--- config.mk ---
export PLATFORM = ihp-sg13g2
export DESIGN_NAME = dot_accum_requant
export DESIGN_NICKNAME = d
export VERILOG_FILES = /design/src/rtl/dot_accum_requant.sv
export SDC_FILE = /design/constraint.sdc
export NUM_CORES = 1
export LEC_CHECK = 0
export BUFFER_PORTS_ARGS = -buffer_cell sg13g2_buf_2
export CAP_MARGIN = 20
export CORE_ASPECT_RATIO = 1.2
export CORE_MARGIN = 20
export CORE_UTILIZATION = 45
export CTS_BUF_LIST = sg13g2_buf_4 sg13g2_buf_8 sg13g2_buf_16
export DETAILED_ROUTE_END_ITERATION = 16
export GPL_TIMING_DRIVEN = 0
export HOLD_SLACK_MARGIN = 0.12
export PLACE_DENSITY = 0.69
export RECOVER_POWER = 25
export SLEW_MARGIN = 20
export SYNTH_ARGS = -nofsm -noshare
export SYNTH_HDL_FRONTEND = slang
export SYNTH_SLANG_ARGS = --single-unit
--- constraint.sdc ---
create_clock -name clk -period 4.1 [get_ports clk]
set_input_delay 0.41 -clock clk [delete_from_list [all_inputs] [get_ports clk]]
set_output_delay 0.41 -clock clk [all_outputs]
set_load 0.005 [all_outputs]
--- src/rtl/dot_accum_requant.sv ---
// Accumulates tag-aligned partial dot products into one vector result, then biases, rounds,
// shifts, optionally clamps negatives, saturates and queues results behind a credit-gated FIFO.
module dot_accum_requant #(
  parameter int unsigned IN_W      = 16,
  parameter int unsigned ACC_W     = 32,
  parameter int unsigned OUT_W     = 8,
  parameter int unsigned LAT       = 6,
  parameter int unsigned OUT_DEPTH = 4
) (
  input  logic             clk,
  input  logic             rst_n,
  input  logic             in_valid,
  input  logic             in_last,
  output logic             in_ready,
  input  logic [IN_W-1:0]  dot_in,
  input  logic [ACC_W-1:0] bias,
  input  logic [4:0]       shift,
  input  logic             relu_en,
  output logic             out_valid,
  input  logic             out_ready,
  output logic [OUT_W-1:0] out_data,
  output logic             err_drop
);

  localparam int unsigned PW = $clog2(OUT_DEPTH);
  localparam int unsigned CW = PW + 1;
  localparam int unsigned RW = ACC_W + 2;

  localparam logic signed [RW-1:0] SatMax = (RW'(1) <<< (OUT_W - 1)) - RW'(1);
  localparam logic signed [RW-1:0] SatMin = -SatMax - RW'(1);

  logic                    in_ready_q;
  logic                    beat;
  logic [LAT-1:0]          tag_v_q, tag_l_q;
  logic                    al_v, al_l;
  logic signed [ACC_W-1:0] acc_q, acc_d, dot_ext;
  logic                    first_q;
  logic                    post_v_q;
  logic signed [ACC_W:0]   post_sum_q, sum_d;
  logic signed [RW-1:0]    rnd_inc, rnd, shifted, relu_v;
  logic [OUT_W-1:0]        res;
  logic [OUT_W-1:0]        mem_q [OUT_DEPTH];
  logic [PW-1:0]           wr_q, rd_q;
  logic [CW-1:0]           cnt_q, cnt_d, infl_q, infl_d;
  logic [CW:0]             occ_d;
  logic                    push, pop;
  logic                    err_q;

  assign in_ready  = in_ready_q;
  assign beat      = in_valid & in_ready_q;
  assign al_v      = tag_v_q[LAT-1];
  assign al_l      = tag_l_q[LAT-1];
  assign push      = post_v_q;
  assign out_valid = (cnt_q != '0);
  assign pop       = out_valid & out_ready;
  assign out_data  = mem_q[rd_q];
  assign err_drop  = err_q;

  always_comb begin
    dot_ext = {{(ACC_W - IN_W){dot_in[IN_W-1]}}, dot_in};
    acc_d   = (first_q ? '0 : acc_q) + dot_ext;
    sum_d   = {acc_d[ACC_W-1], acc_d} + {bias[ACC_W-1], bias};
  end

  // Round half up, arithmetic shift, ReLU, saturate. One spare bit keeps the round add exact.
  always_comb begin
    rnd_inc = (shift != 5'd0) ? (RW'(1) << (shift - 5'd1)) : '0;
    rnd     = {post_sum_q[ACC_W], post_sum_q} + rnd_inc;
    shifted = rnd >>> shift;
    relu_v  = (relu_en && shifted[RW-1]) ? '0 : shifted;
    if (relu_v > SatMax)      res = SatMax[OUT_W-1:0];
    else if (relu_v < SatMin) res = SatMin[OUT_W-1:0];
    else                      res = relu_v[OUT_W-1:0];
  end

  always_comb begin
    cnt_d  = cnt_q + CW'(push) - CW'(pop);
    infl_d = infl_q + CW'(beat & in_last) - CW'(push);
    occ_d  = {1'b0, cnt_d} + {1'b0, infl_d};
  end

  always_ff @(posedge clk or negedge rst_n) begin
    if (!rst_n) begin
      tag_v_q <= '0;
      tag_l_q <= '0;
    end else begin
      tag_v_q[0] <= beat;
      tag_l_q[0] <= beat & in_last;
      for (int i = 1; i < int'(LAT); i++) begin
        tag_v_q[i] <= tag_v_q[i-1];
        tag_l_q[i] <= tag_l_q[i-1];
      end
    end
  end

  always_ff @(posedge clk or negedge rst_n) begin
    if (!rst_n) begin
      acc_q      <= '0;
      first_q    <= 1'b1;
      post_v_q   <= 1'b0;
      post_sum_q <= '0;
    end else begin
      post_v_q <= al_v & al_l;
      if (al_v) begin
        acc_q   <= acc_d;
        first_q <= al_l;
      end
      if (al_v && al_l) post_sum_q <= sum_d;
    end
  end

  always_ff @(posedge clk or negedge rst_n) begin
    if (!rst_n) begin
      for (int i = 0; i < int'(OUT_DEPTH); i++) mem_q[i] <= '0;
      wr_q       <= '0;
      rd_q       <= '0;
      cnt_q      <= '0;
      infl_q     <= '0;
      in_ready_q <= 1'b1;
      err_q      <= 1'b0;
    end else begin
      if (push) begin
        mem_q[wr_q] <= res;
        wr_q        <= wr_q + PW'(1);
      end
      if (pop) rd_q <= rd_q + PW'(1);
      cnt_q  <= cnt_d;
      infl_q <= infl_d;
      // Credits count the just-accepted last, so the FIFO can never overflow.
      in_ready_q <= occ_d < (CW + 1)'(OUT_DEPTH);
      if (in_valid && !in_ready_q) err_q <= 1'b1;
    end
  end

endmodule

==> impl_metrics.xml, run 1 <==
<?xml version="1.0" encoding="UTF-8"?>
<metrics>
  <group name="layout">
    <metric name="mostFrequentLayoutCell" unit="">sg13g2_buf_1</metric>
    <metric name="share_of_final_layout_standard_cells_stronger_than_drive_strength_1" unit="%">10.5</metric>
    <metric name="finalCoreUtilization" unit="%">54.9</metric>
    <metric name="layout.nets" unit="">2708</metric>
    <metric name="final_cells" unit="">2652</metric>
    <metric name="insertedDiodeCount" unit="">0</metric>
    <metric name="leading_cell_types_in_the_layout_fill_and_taps_excluded" unit="">sg13g2_buf_1 (537), sg13g2_nand2_1 (256), sg13g2_o21ai_1 (238)</metric>
    <metric name="syn_to_final_growth" unit="%">19.1</metric>
  </group>
  <group name="clock_network">
    <metric name="ctsLongestPathBuffers" unit="">3</metric>
    <metric name="cts_made_buffers" unit="">49</metric>
    <metric name="clk_transition_reported_paths" unit="ns">0.02</metric>
    <metric name="cts_tree" unit="">built</metric>
    <metric name="clk-insertion-delay-late" unit="ns">0.38</metric>
    <metric name="number_of_h_tree_branching_levels" unit="">5</metric>
    <metric name="cts_hold_buffers" unit="">0</metric>
    <metric name="total_clock_sinks" unit="">123</metric>
    <metric name="cts_root_buf" unit="">sg13g2_buf_8</metric>
  </group>
  <group name="route">
    <metric name="antenna_left" unit="">0</metric>
    <metric name="vias" unit="">18000</metric>
    <metric name="drt_iter0_markers" unit="">1415</metric>
    <metric name="metal4_wirelength" unit="um">9740</metric>
    <metric name="detail_route.vias_per_cell" unit="">6.78</metric>
    <metric name="wire_per_inst" unit="um">27.9</metric>
    <metric name="wirelength_metal2" unit="um">35800</metric>
    <metric name="wl_metal3" unit="um">28400</metric>
    <metric name="drc" unit="">0</metric>
    <metric name="route.final.wire_length" unit="um">74000</metric>
    <metric name="drt_pass1_iterations" unit="">5</metric>
  </group>
  <group name="synth">
    <metric name="seq_area_frac_synth" unit="%">22.6</metric>
    <metric name="netlist.top_cell.by_area" unit="">sg13g2_dfrbpq_1</metric>
    <metric name="synthesis.area_per_instance" unit="um2">12.1</metric>
    <metric name="synthDistinctLibCells" unit="">36</metric>
    <metric name="ys.flop_type" unit="">sg13g2_dfrbpq_1</metric>
    <metric name="synth.top_cells.by_area" unit="">sg13g2_dfrbpq_1 (23%), sg13g2_o21ai_1 (8.1%), sg13g2_nand2_1 (7.0%)</metric>
    <metric name="synthDominantCellAreaShare" unit="%">22.6</metric>
    <metric name="synth_compound_gate_area_share" unit="%">20.6</metric>
    <metric name="synth_comb_area_leader" unit="">simple AND/OR/NAND/NOR gates</metric>
    <metric name="ys_seq_elements" unit="">123</metric>
    <metric name="netlist_instances" unit="">2209</metric>
    <metric name="syn-num-nets" unit="">2268</metric>
    <metric name="syn-cell-area" unit="mm2">0.0267</metric>
    <metric name="synth-xor-area-share" unit="%">7.78</metric>
    <metric name="fraction_of_synthesized_area_in_multiplexers" unit="%">7.84</metric>
    <metric name="synthesis.yosys.warnings" unit="">1</metric>
    <metric name="post_synth_and_or_nand_nor_area_fraction" unit="%">29.9</metric>
  </group>
  <group name="power_and_ir_drop">
    <metric name="power.share.switching" unit="%">40.5</metric>
    <metric name="sequentialPowerShare" unit="%">22.7</metric>
    <metric name="clock_power_share" unit="%">15.1</metric>
    <metric name="switching_power" unit="W">0.00444</metric>
    <metric name="ir_drop" unit="mV">14.7</metric>
    <metric name="combPwrFrac" unit="%">62.2</metric>
    <metric name="total_leakage_power" unit="nW">1810</metric>
    <metric name="intPower" unit="W">0.00652</metric>
    <metric name="cellPowerDensity" unit="mW/mm2">345</metric>
  </group>
  <group name="floorplanning">
    <metric name="floorplan.io_pins" unit="">70</metric>
    <metric name="initial_core_util" unit="%">46.1</metric>
    <metric name="die_w" unit="um">262</metric>
    <metric name="floorplan.core_area" unit="mm2">0.0578</metric>
    <metric name="well_tap_count" unit="">0</metric>
    <metric name="floorplan.die.height" unit="um">307</metric>
    <metric name="rows" unit="">69</metric>
    <metric name="dieArea" unit="mm2">0.0804</metric>
  </group>
  <group name="global_route">
    <metric name="number_of_antenna_violations_at_the_first_check_in_global_routing" unit="">0</metric>
    <metric name="grt_util_metal3" unit="%">16.1</metric>
    <metric name="global_route_wire_length_before_repair" unit="um">113000</metric>
    <metric name="grt.total_usage" unit="%">11.9</metric>
    <metric name="grt_most_used_layer" unit="">Metal2</metric>
    <metric name="gr-usage-metal4" unit="%">2.65</metric>
    <metric name="global_route.overflow_total" unit="">0</metric>
    <metric name="first_global_vias" unit="">16700</metric>
    <metric name="grt_start_max_net_pins" unit="">17</metric>
    <metric name="use_metal2" unit="%">30.8</metric>
  </group>
  <group name="worst_setup_path">
    <metric name="r2r_cells" unit="">33</metric>
    <metric name="timing.reg2reg.setup_slack" unit="ns">-0.30</metric>
    <metric name="critical_path.slowest_cell" unit="">sg13g2_or4_1</metric>
    <metric name="timing.critical_path.required" unit="ns">4.34</metric>
    <metric name="cpMostUsedCell" unit="">sg13g2_o21ai_1</metric>
    <metric name="worstSetupStartpointType" unit="">input pin</metric>
    <metric name="critPathArrivalTime" unit="ns">4.66</metric>
    <metric name="crit_path_end_kind" unit="">register</metric>
    <metric name="timing_worst_setup_path_type" unit="">in2reg</metric>
    <metric name="crit_path_max_fanout" unit="">8</metric>
    <metric name="critPathMaxStageDelay" unit="ns">0.22</metric>
  </group>
  <group name="sta">
    <metric name="slew-limit-headroom" unit="%">80.7</metric>
    <metric name="report.final.hold_viol_count" unit="">0</metric>
    <metric name="drv_fanout" unit="">1</metric>
    <metric name="final.setup.worst_slack" unit="ns">-0.319</metric>
    <metric name="setup_viol" unit="">28</metric>
    <metric name="max_clock_freq" unit="GHz">0.226</metric>
    <metric name="unrepaired_setup_endpoints_after_global_routing" unit="">yes</metric>
    <metric name="period_needed" unit="ns">4.42</metric>
    <metric name="maxSlewViolCount" unit="">0</metric>
    <metric name="worstMarginPinSlew" unit="ns">0.484</metric>
    <metric name="final_min_period_over_clock_period" unit="%">108</metric>
    <metric name="finalClockSkew" unit="ns">0.0220</metric>
  </group>
  <group name="status">
    <metric name="failed_checks" unit="">max-fanout violations, negative setup slack</metric>
    <metric name="result_of_the_run" unit="">complete, but fails checks</metric>
  </group>
  <group name="min_path">
    <metric name="hold_depth" unit="">0</metric>
    <metric name="min_delay_worst_type" unit="">reg2reg</metric>
  </group>
  <group name="place">
    <metric name="dp_worst_setup_slack" unit="ns">-1.26</metric>
    <metric name="gp_routability_congestion" unit="">0.546</metric>
    <metric name="place_inst" unit="">2383</metric>
    <metric name="hpwl" unit="um">56300</metric>
    <metric name="buffer_ports.inserted" unit="">38</metric>
  </group>
  <group name="job">
    <metric name="timing.max_cap.violations" unit="">0</metric>
  </group>
</metrics>
## worst paths after layout
check | from | endpoint
max reg2reg | post_sum_q[1] | mem_q[14]
max | shift[2] | mem_q[14]
min | tag_v_q[2] | tag_v_q[3]
min in group asynchronous | rst_n | post_sum_q[4]
max in group asynchronous | rst_n | infl_q[1]
min reg2reg | tag_v_q[2] | tag_v_q[3]
## repair_timing
action | CTS | global route
pin swaps | 77 | 89
endpoints found under the setup margin | 37 | 38
setup buffers | 216 | 59
gates resized for setup | 69 | 73
## cells by family (layout without fill, tap and decap cells)
| family | after synthesis | count (layout) |
|---|---|---|
| AO/OA/AOI/OAI | 538 | 538 |
| XOR/XNOR | 143 | 143 |
| AND/OR/NAND/NOR | 920 | 920 |
| multiplexers | 91 | 91 |
| buffers and inverters | 394 | 837 |
| flip-flops | 123 | 123 |
## sequential cells by signal, summed over array words and instances (netlist names)
name and flops:
infl_q 3, err_drop 1, wr_q 2, acc_q 32, post_v_q 1, post_sum_q 33
first_q 1, cnt_q 3, in_ready 1, tag_l_q 6, rd_q 2, tag_v_q 6
mem_q 32
## power groups by stage
stage / sequential, W / combinational [W] / clock (W)
final: 0.00249 / 0.00682 / 0.00165
after global routing: 0.00252 / 0.00747 / 0.00172
after CTS: 0.00248 / 0.00641 / 0.00166
after floorplan: 0.00244 / 0.00441 / 0
after global placement: 0.00248 / 0.00549 / 0
after detailed placement: 0.00248 / 0.00576 / 0
## cell type report
type | instances | area (um2)
clock inverter | 5 | 27.2
buffer | 298 | 2570
multi-input combinational | 1692 | 17900
sequential | 123 | 6030
clock buffer | 49 | 1500
timing repair buffer | 400 | 3270
inverter | 85 | 468
fill | 3372 | 26100
## cell usage after synthesis, types with 57 or more instances
| master | instances |
|---|---|
| sg13g2_nand3_1 | 95 |
| sg13g2_o21ai_1 | 238 |
| sg13g2_and2_1 | 57 |
| sg13g2_nand2_1 | 259 |
| sg13g2_buf_1 | 230 |
| sg13g2_mux2_1 | 69 |
| sg13g2_a21oi_1 | 145 |
| sg13g2_xnor2_1 | 113 |
| sg13g2_dfrbpq_1 | 123 |
| sg13g2_nor3_1 | 57 |
| sg13g2_inv_1 | 84 |
| sg13g2_nor2_1 | 189 |
## worst max-delay path: cells and delay by family
kind / cells / cell delay [ns]
AOI/OAI and AO/OA: 16 / 1.99
muxes: 1 / 0.14
buffers and inverters: 13 / 1.31
and+or+nand+nor: 5 / 0.80
## layer usage
| layer | part of all wire, % | vias up |
|---|---|---|
| Metal1 | - | 8553 |
| Metal3 | 38 | 1159 |
| Metal2 | 48 | 8253 |
| Metal4 | 13 | 15 |
| Metal5 | 0.11 | - |
## stage by stage
step           hold slack [ns]  total power (W)  setup TNS, ns  cell area [um2]
2_1_floorplan            0.184          0.00685              0            26700
3_3_place_gp             0.186          0.00797         -20.25            27000
3_5_place_dp             0.184          0.00825         -39.42            28000
4_1_cts                  0.183           0.0106          -1.92            31400
5_1_grt                  0.175           0.0117         -12.93            31800
6_report                 0.187           0.0110          -7.62            31800
No activity file was read; power rests on OpenSTA's default activity.
==> run 2, diff against run 1 <==
--- a/config.mk
+++ b/config.mk
@@ -14,7 +14,7 @@
 export DETAILED_ROUTE_END_ITERATION = 16
 export GPL_TIMING_DRIVEN = 0
 export HOLD_SLACK_MARGIN = 0.12
-export PLACE_DENSITY = 0.69
+export PLACE_DENSITY = 0.66
 export RECOVER_POWER = 25
 export SLEW_MARGIN = 20
 export SYNTH_ARGS = -nofsm -noshare
==> constraint.sdc (replaced) <==
create_clock -name clk -period 4.9 [get_ports clk]
set_input_delay 0.49 -clock clk [delete_from_list [all_inputs] [get_ports clk]]
set_output_delay 0.49 -clock clk [all_outputs]
set_load 0.005 [all_outputs]
==> run 2 against run 1 <==
- the flow finishes with violations (max-fanout violations)
- sequential cell count did not move
- register-to-register slack better by 0.67 ns
- utilization decreased by 3.5 points
- worst hold slack worse by 0.00082 ns
- global-route usage fell by 0.75 points
- die area unchanged
- count of clock-buffer cells in the layout stayed put
- critical path type unchanged
==> impl_metrics.xml, run 2 (same netlist as run 1, synthesis figures left out) <==
<?xml version="1.0" encoding="UTF-8"?>
<metrics>
  <group name="worst_setup_path">
    <metric name="r2r_start" unit="">post_sum_q[1]</metric>
    <metric name="cpMostUsedCell" unit="">sg13g2_o21ai_1</metric>
    <metric name="r2r_cells" unit="">30</metric>
    <metric name="worstSetupStartpointType" unit="">input pin</metric>
    <metric name="timing.reg2reg.setup_slack" unit="ns">0.37</metric>
    <metric name="critPathArrivalTime" unit="ns">4.98</metric>
    <metric name="critical_path.slowest_cell" unit="">sg13g2_a221oi_1</metric>
    <metric name="crit_path_end_kind" unit="">register</metric>
    <metric name="regToRegEndpoint" unit="">mem_q[0]</metric>
    <metric name="critPathMaxStageDelay" unit="ns">0.25</metric>
    <metric name="crit_path_max_fanout" unit="">8</metric>
    <metric name="timing_worst_setup_path_type" unit="">in2reg</metric>
    <metric name="timing.critical_path.required" unit="ns">5.14</metric>
  </group>
  <group name="layout">
    <metric name="largest_register_ff_count" unit="">33</metric>
    <metric name="fillCellCount" unit="">3543</metric>
    <metric name="share_of_final_layout_standard_cells_stronger_than_drive_strength_1" unit="%">8.27</metric>
    <metric name="mostFrequentLayoutCell" unit="">sg13g2_buf_1</metric>
    <metric name="final_cells" unit="">2454</metric>
    <metric name="syn_to_final_growth" unit="%">11.5</metric>
    <metric name="layout.nets" unit="">2510</metric>
    <metric name="top_regs" unit="">post_sum_q (33), acc_q (32), mem_q (32)</metric>
    <metric name="insertedDiodeCount" unit="">0</metric>
    <metric name="leading_cell_types_in_the_layout_fill_and_taps_excluded" unit="">sg13g2_buf_1 (369), sg13g2_nand2_1 (259), sg13g2_o21ai_1 (238)</metric>
    <metric name="registers.top_by_ff_count" unit="">post_sum_q</metric>
  </group>
  <group name="status">
    <metric name="result_of_the_run" unit="">complete, but fails checks</metric>
    <metric name="failed_checks" unit="">max-fanout violations</metric>
  </group>
  <group name="clock_network">
    <metric name="clk-insertion-delay-late" unit="ns">0.38</metric>
    <metric name="clk_transition_reported_paths" unit="ns">0.02</metric>
    <metric name="cts_made_buffers" unit="">49</metric>
    <metric name="ctsLongestPathBuffers" unit="">3</metric>
    <metric name="total_clock_sinks" unit="">123</metric>
    <metric name="cts_tree" unit="">built</metric>
    <metric name="number_of_h_tree_branching_levels" unit="">5</metric>
    <metric name="cts_root_buf" unit="">sg13g2_buf_8</metric>
  </group>
  <group name="route">
    <metric name="drc" unit="">0</metric>
    <metric name="wirelength_metal2" unit="um">33800</metric>
    <metric name="antenna_left" unit="">0</metric>
    <metric name="drt_iter0_markers" unit="">1325</metric>
    <metric name="wire_per_inst" unit="um">28.2</metric>
    <metric name="detail_route.vias_per_cell" unit="">6.82</metric>
    <metric name="topRoutingLayerUsed" unit="">Metal5</metric>
    <metric name="vias" unit="">16700</metric>
    <metric name="route.final.wire_length" unit="um">69100</metric>
    <metric name="drt_pass1_iterations" unit="">5</metric>
    <metric name="wl_metal3" unit="um">27400</metric>
    <metric name="metal4_wirelength" unit="um">7760</metric>
  </group>
  <group name="place">
    <metric name="dp_worst_setup_slack" unit="ns">-0.620</metric>
    <metric name="hpwl" unit="um">56700</metric>
    <metric name="gp_routability_congestion" unit="">0.521</metric>
    <metric name="place_inst" unit="">2383</metric>
    <metric name="buffer_ports.inserted" unit="">38</metric>
  </group>
  <group name="power_and_ir_drop">
    <metric name="cellPowerDensity" unit="mW/mm2">281</metric>
    <metric name="ir_drop" unit="mV">20.2</metric>
    <metric name="totalPowerFinal" unit="W">0.00837</metric>
    <metric name="total_leakage_power" unit="nW">1900</metric>
  </group>
  <group name="global_route">
    <metric name="grt.total_usage" unit="%">11.2</metric>
    <metric name="number_of_antenna_violations_at_the_first_check_in_global_routing" unit="">0</metric>
    <metric name="first_global_vias" unit="">15900</metric>
    <metric name="grt_start_max_net_pins" unit="">17</metric>
    <metric name="global_route.overflow_total" unit="">0</metric>
    <metric name="global_route_wire_length_before_repair" unit="um">106000</metric>
  </group>
  <group name="floorplanning">
    <metric name="initial_core_util" unit="%">46.1</metric>
    <metric name="dieArea" unit="mm2">0.0804</metric>
    <metric name="floorplan.io_pins" unit="">70</metric>
    <metric name="floorplan.core_area" unit="mm2">0.0578</metric>
    <metric name="well_tap_count" unit="">0</metric>
    <metric name="floorplan.die.height" unit="um">307</metric>
    <metric name="die_w" unit="um">262</metric>
    <metric name="rows" unit="">69</metric>
  </group>
  <group name="min_path">
    <metric name="hold_depth" unit="">0</metric>
    <metric name="hold_path_startpoint" unit="">tag_v_q[3]</metric>
    <metric name="min_delay_worst_type" unit="">reg2reg</metric>
    <metric name="hold-path-endpoint" unit="">tag_v_q[4]</metric>
  </group>
  <group name="sta">
    <metric name="setup_viol" unit="">0</metric>
    <metric name="slew-limit-headroom" unit="%">81.7</metric>
    <metric name="worstMarginPinSlew" unit="ns">0.460</metric>
    <metric name="finalClockSkew" unit="ns">0.0205</metric>
    <metric name="final.setup.worst_slack" unit="ns">0.162</metric>
    <metric name="drv_fanout" unit="">1</metric>
    <metric name="final_min_period_over_clock_period" unit="%">96.7</metric>
    <metric name="max_clock_freq" unit="GHz">0.211</metric>
    <metric name="final_hold_slack" unit="ns">0.187</metric>
    <metric name="period_needed" unit="ns">4.74</metric>
    <metric name="report.final.hold_viol_count" unit="">0</metric>
    <metric name="maxSlewViolCount" unit="">0</metric>
  </group>
  <group name="job">
    <metric name="timing.max_cap.violations" unit="">0</metric>
  </group>
</metrics>
==> run 2: routing by layer <==
metal	global-route usage (%)	vias to the layer above
Metal1	-	8135
Metal5	0	-
Metal3	15.9	842
Metal4	1.73	13
Metal2	28.6	7745
==> run 2: worst max-delay path by stage <==
stage	cells after the start	slack (ns)	start	endpoint
floorplan	32	0.89	dot_in[0]	post_sum_q[32]
global placement	29	-0.01	shift[1]	mem_q[8]
detailed placement	32	-0.62	shift[4]	mem_q[16]
CTS	32	0.002	shift[4]	mem_q[16]
global route	32	-0.02	shift[4]	mem_q[16]
finish	34	0.16	shift[4]	mem_q[0]
==> run 2: cell type report <==
class	instances	area (um2)	share of cell area [%]
buffer	309	2560	8.61
clock inverter	5	27.2	0.0915
timing repair buffer	191	1490	5.00
clock buffer	49	1500	5.06
multi-input combinational	1692	17700	59.4
sequential	123	6030	20.3
inverter	85	466	1.57
==> run 2: what timing repair did <==
item,CTS,global route
pin swaps,3,18
setup buffers,5,12
resized for setup,4,16
hold buffers,0,0
endpoints found under the setup margin,31,33
==> run 2: critical path: cells and delay by family <==
family / cells / cell delay (ns)
xor gates and xnor gates: 1 / 0.12
buffers and inverters: 11 / 1.19
AOI/OAI and AO/OA: 13 / 1.91
and+or+nand+nor: 7 / 0.96
muxes: 2 / 0.32
==> run 2: power breakdown <==
group	switching, W	total, W	internal [W]
combinational	0.00287	0.00493	0.00206
sequential	0.0000969	0.00207	0.00197
clock	0.000401	0.00137	0.000970
==> run 2: per-stage QoR <==
| step | cell area, um2 | TNS (ns) | utilization (%) |
|---|---|---|---|
| CTS | 29600 | 0 | 51.2 |
| floorplan | 26700 | 0 | - |
| global route | 29700 | -0.0778 | 51.4 |
| detailed placement | 28000 | -16.55 | 48.4 |
| global placement | 27000 | -0.0157 | 46.7 |
| finish | 29700 | 0 | 51.4 |
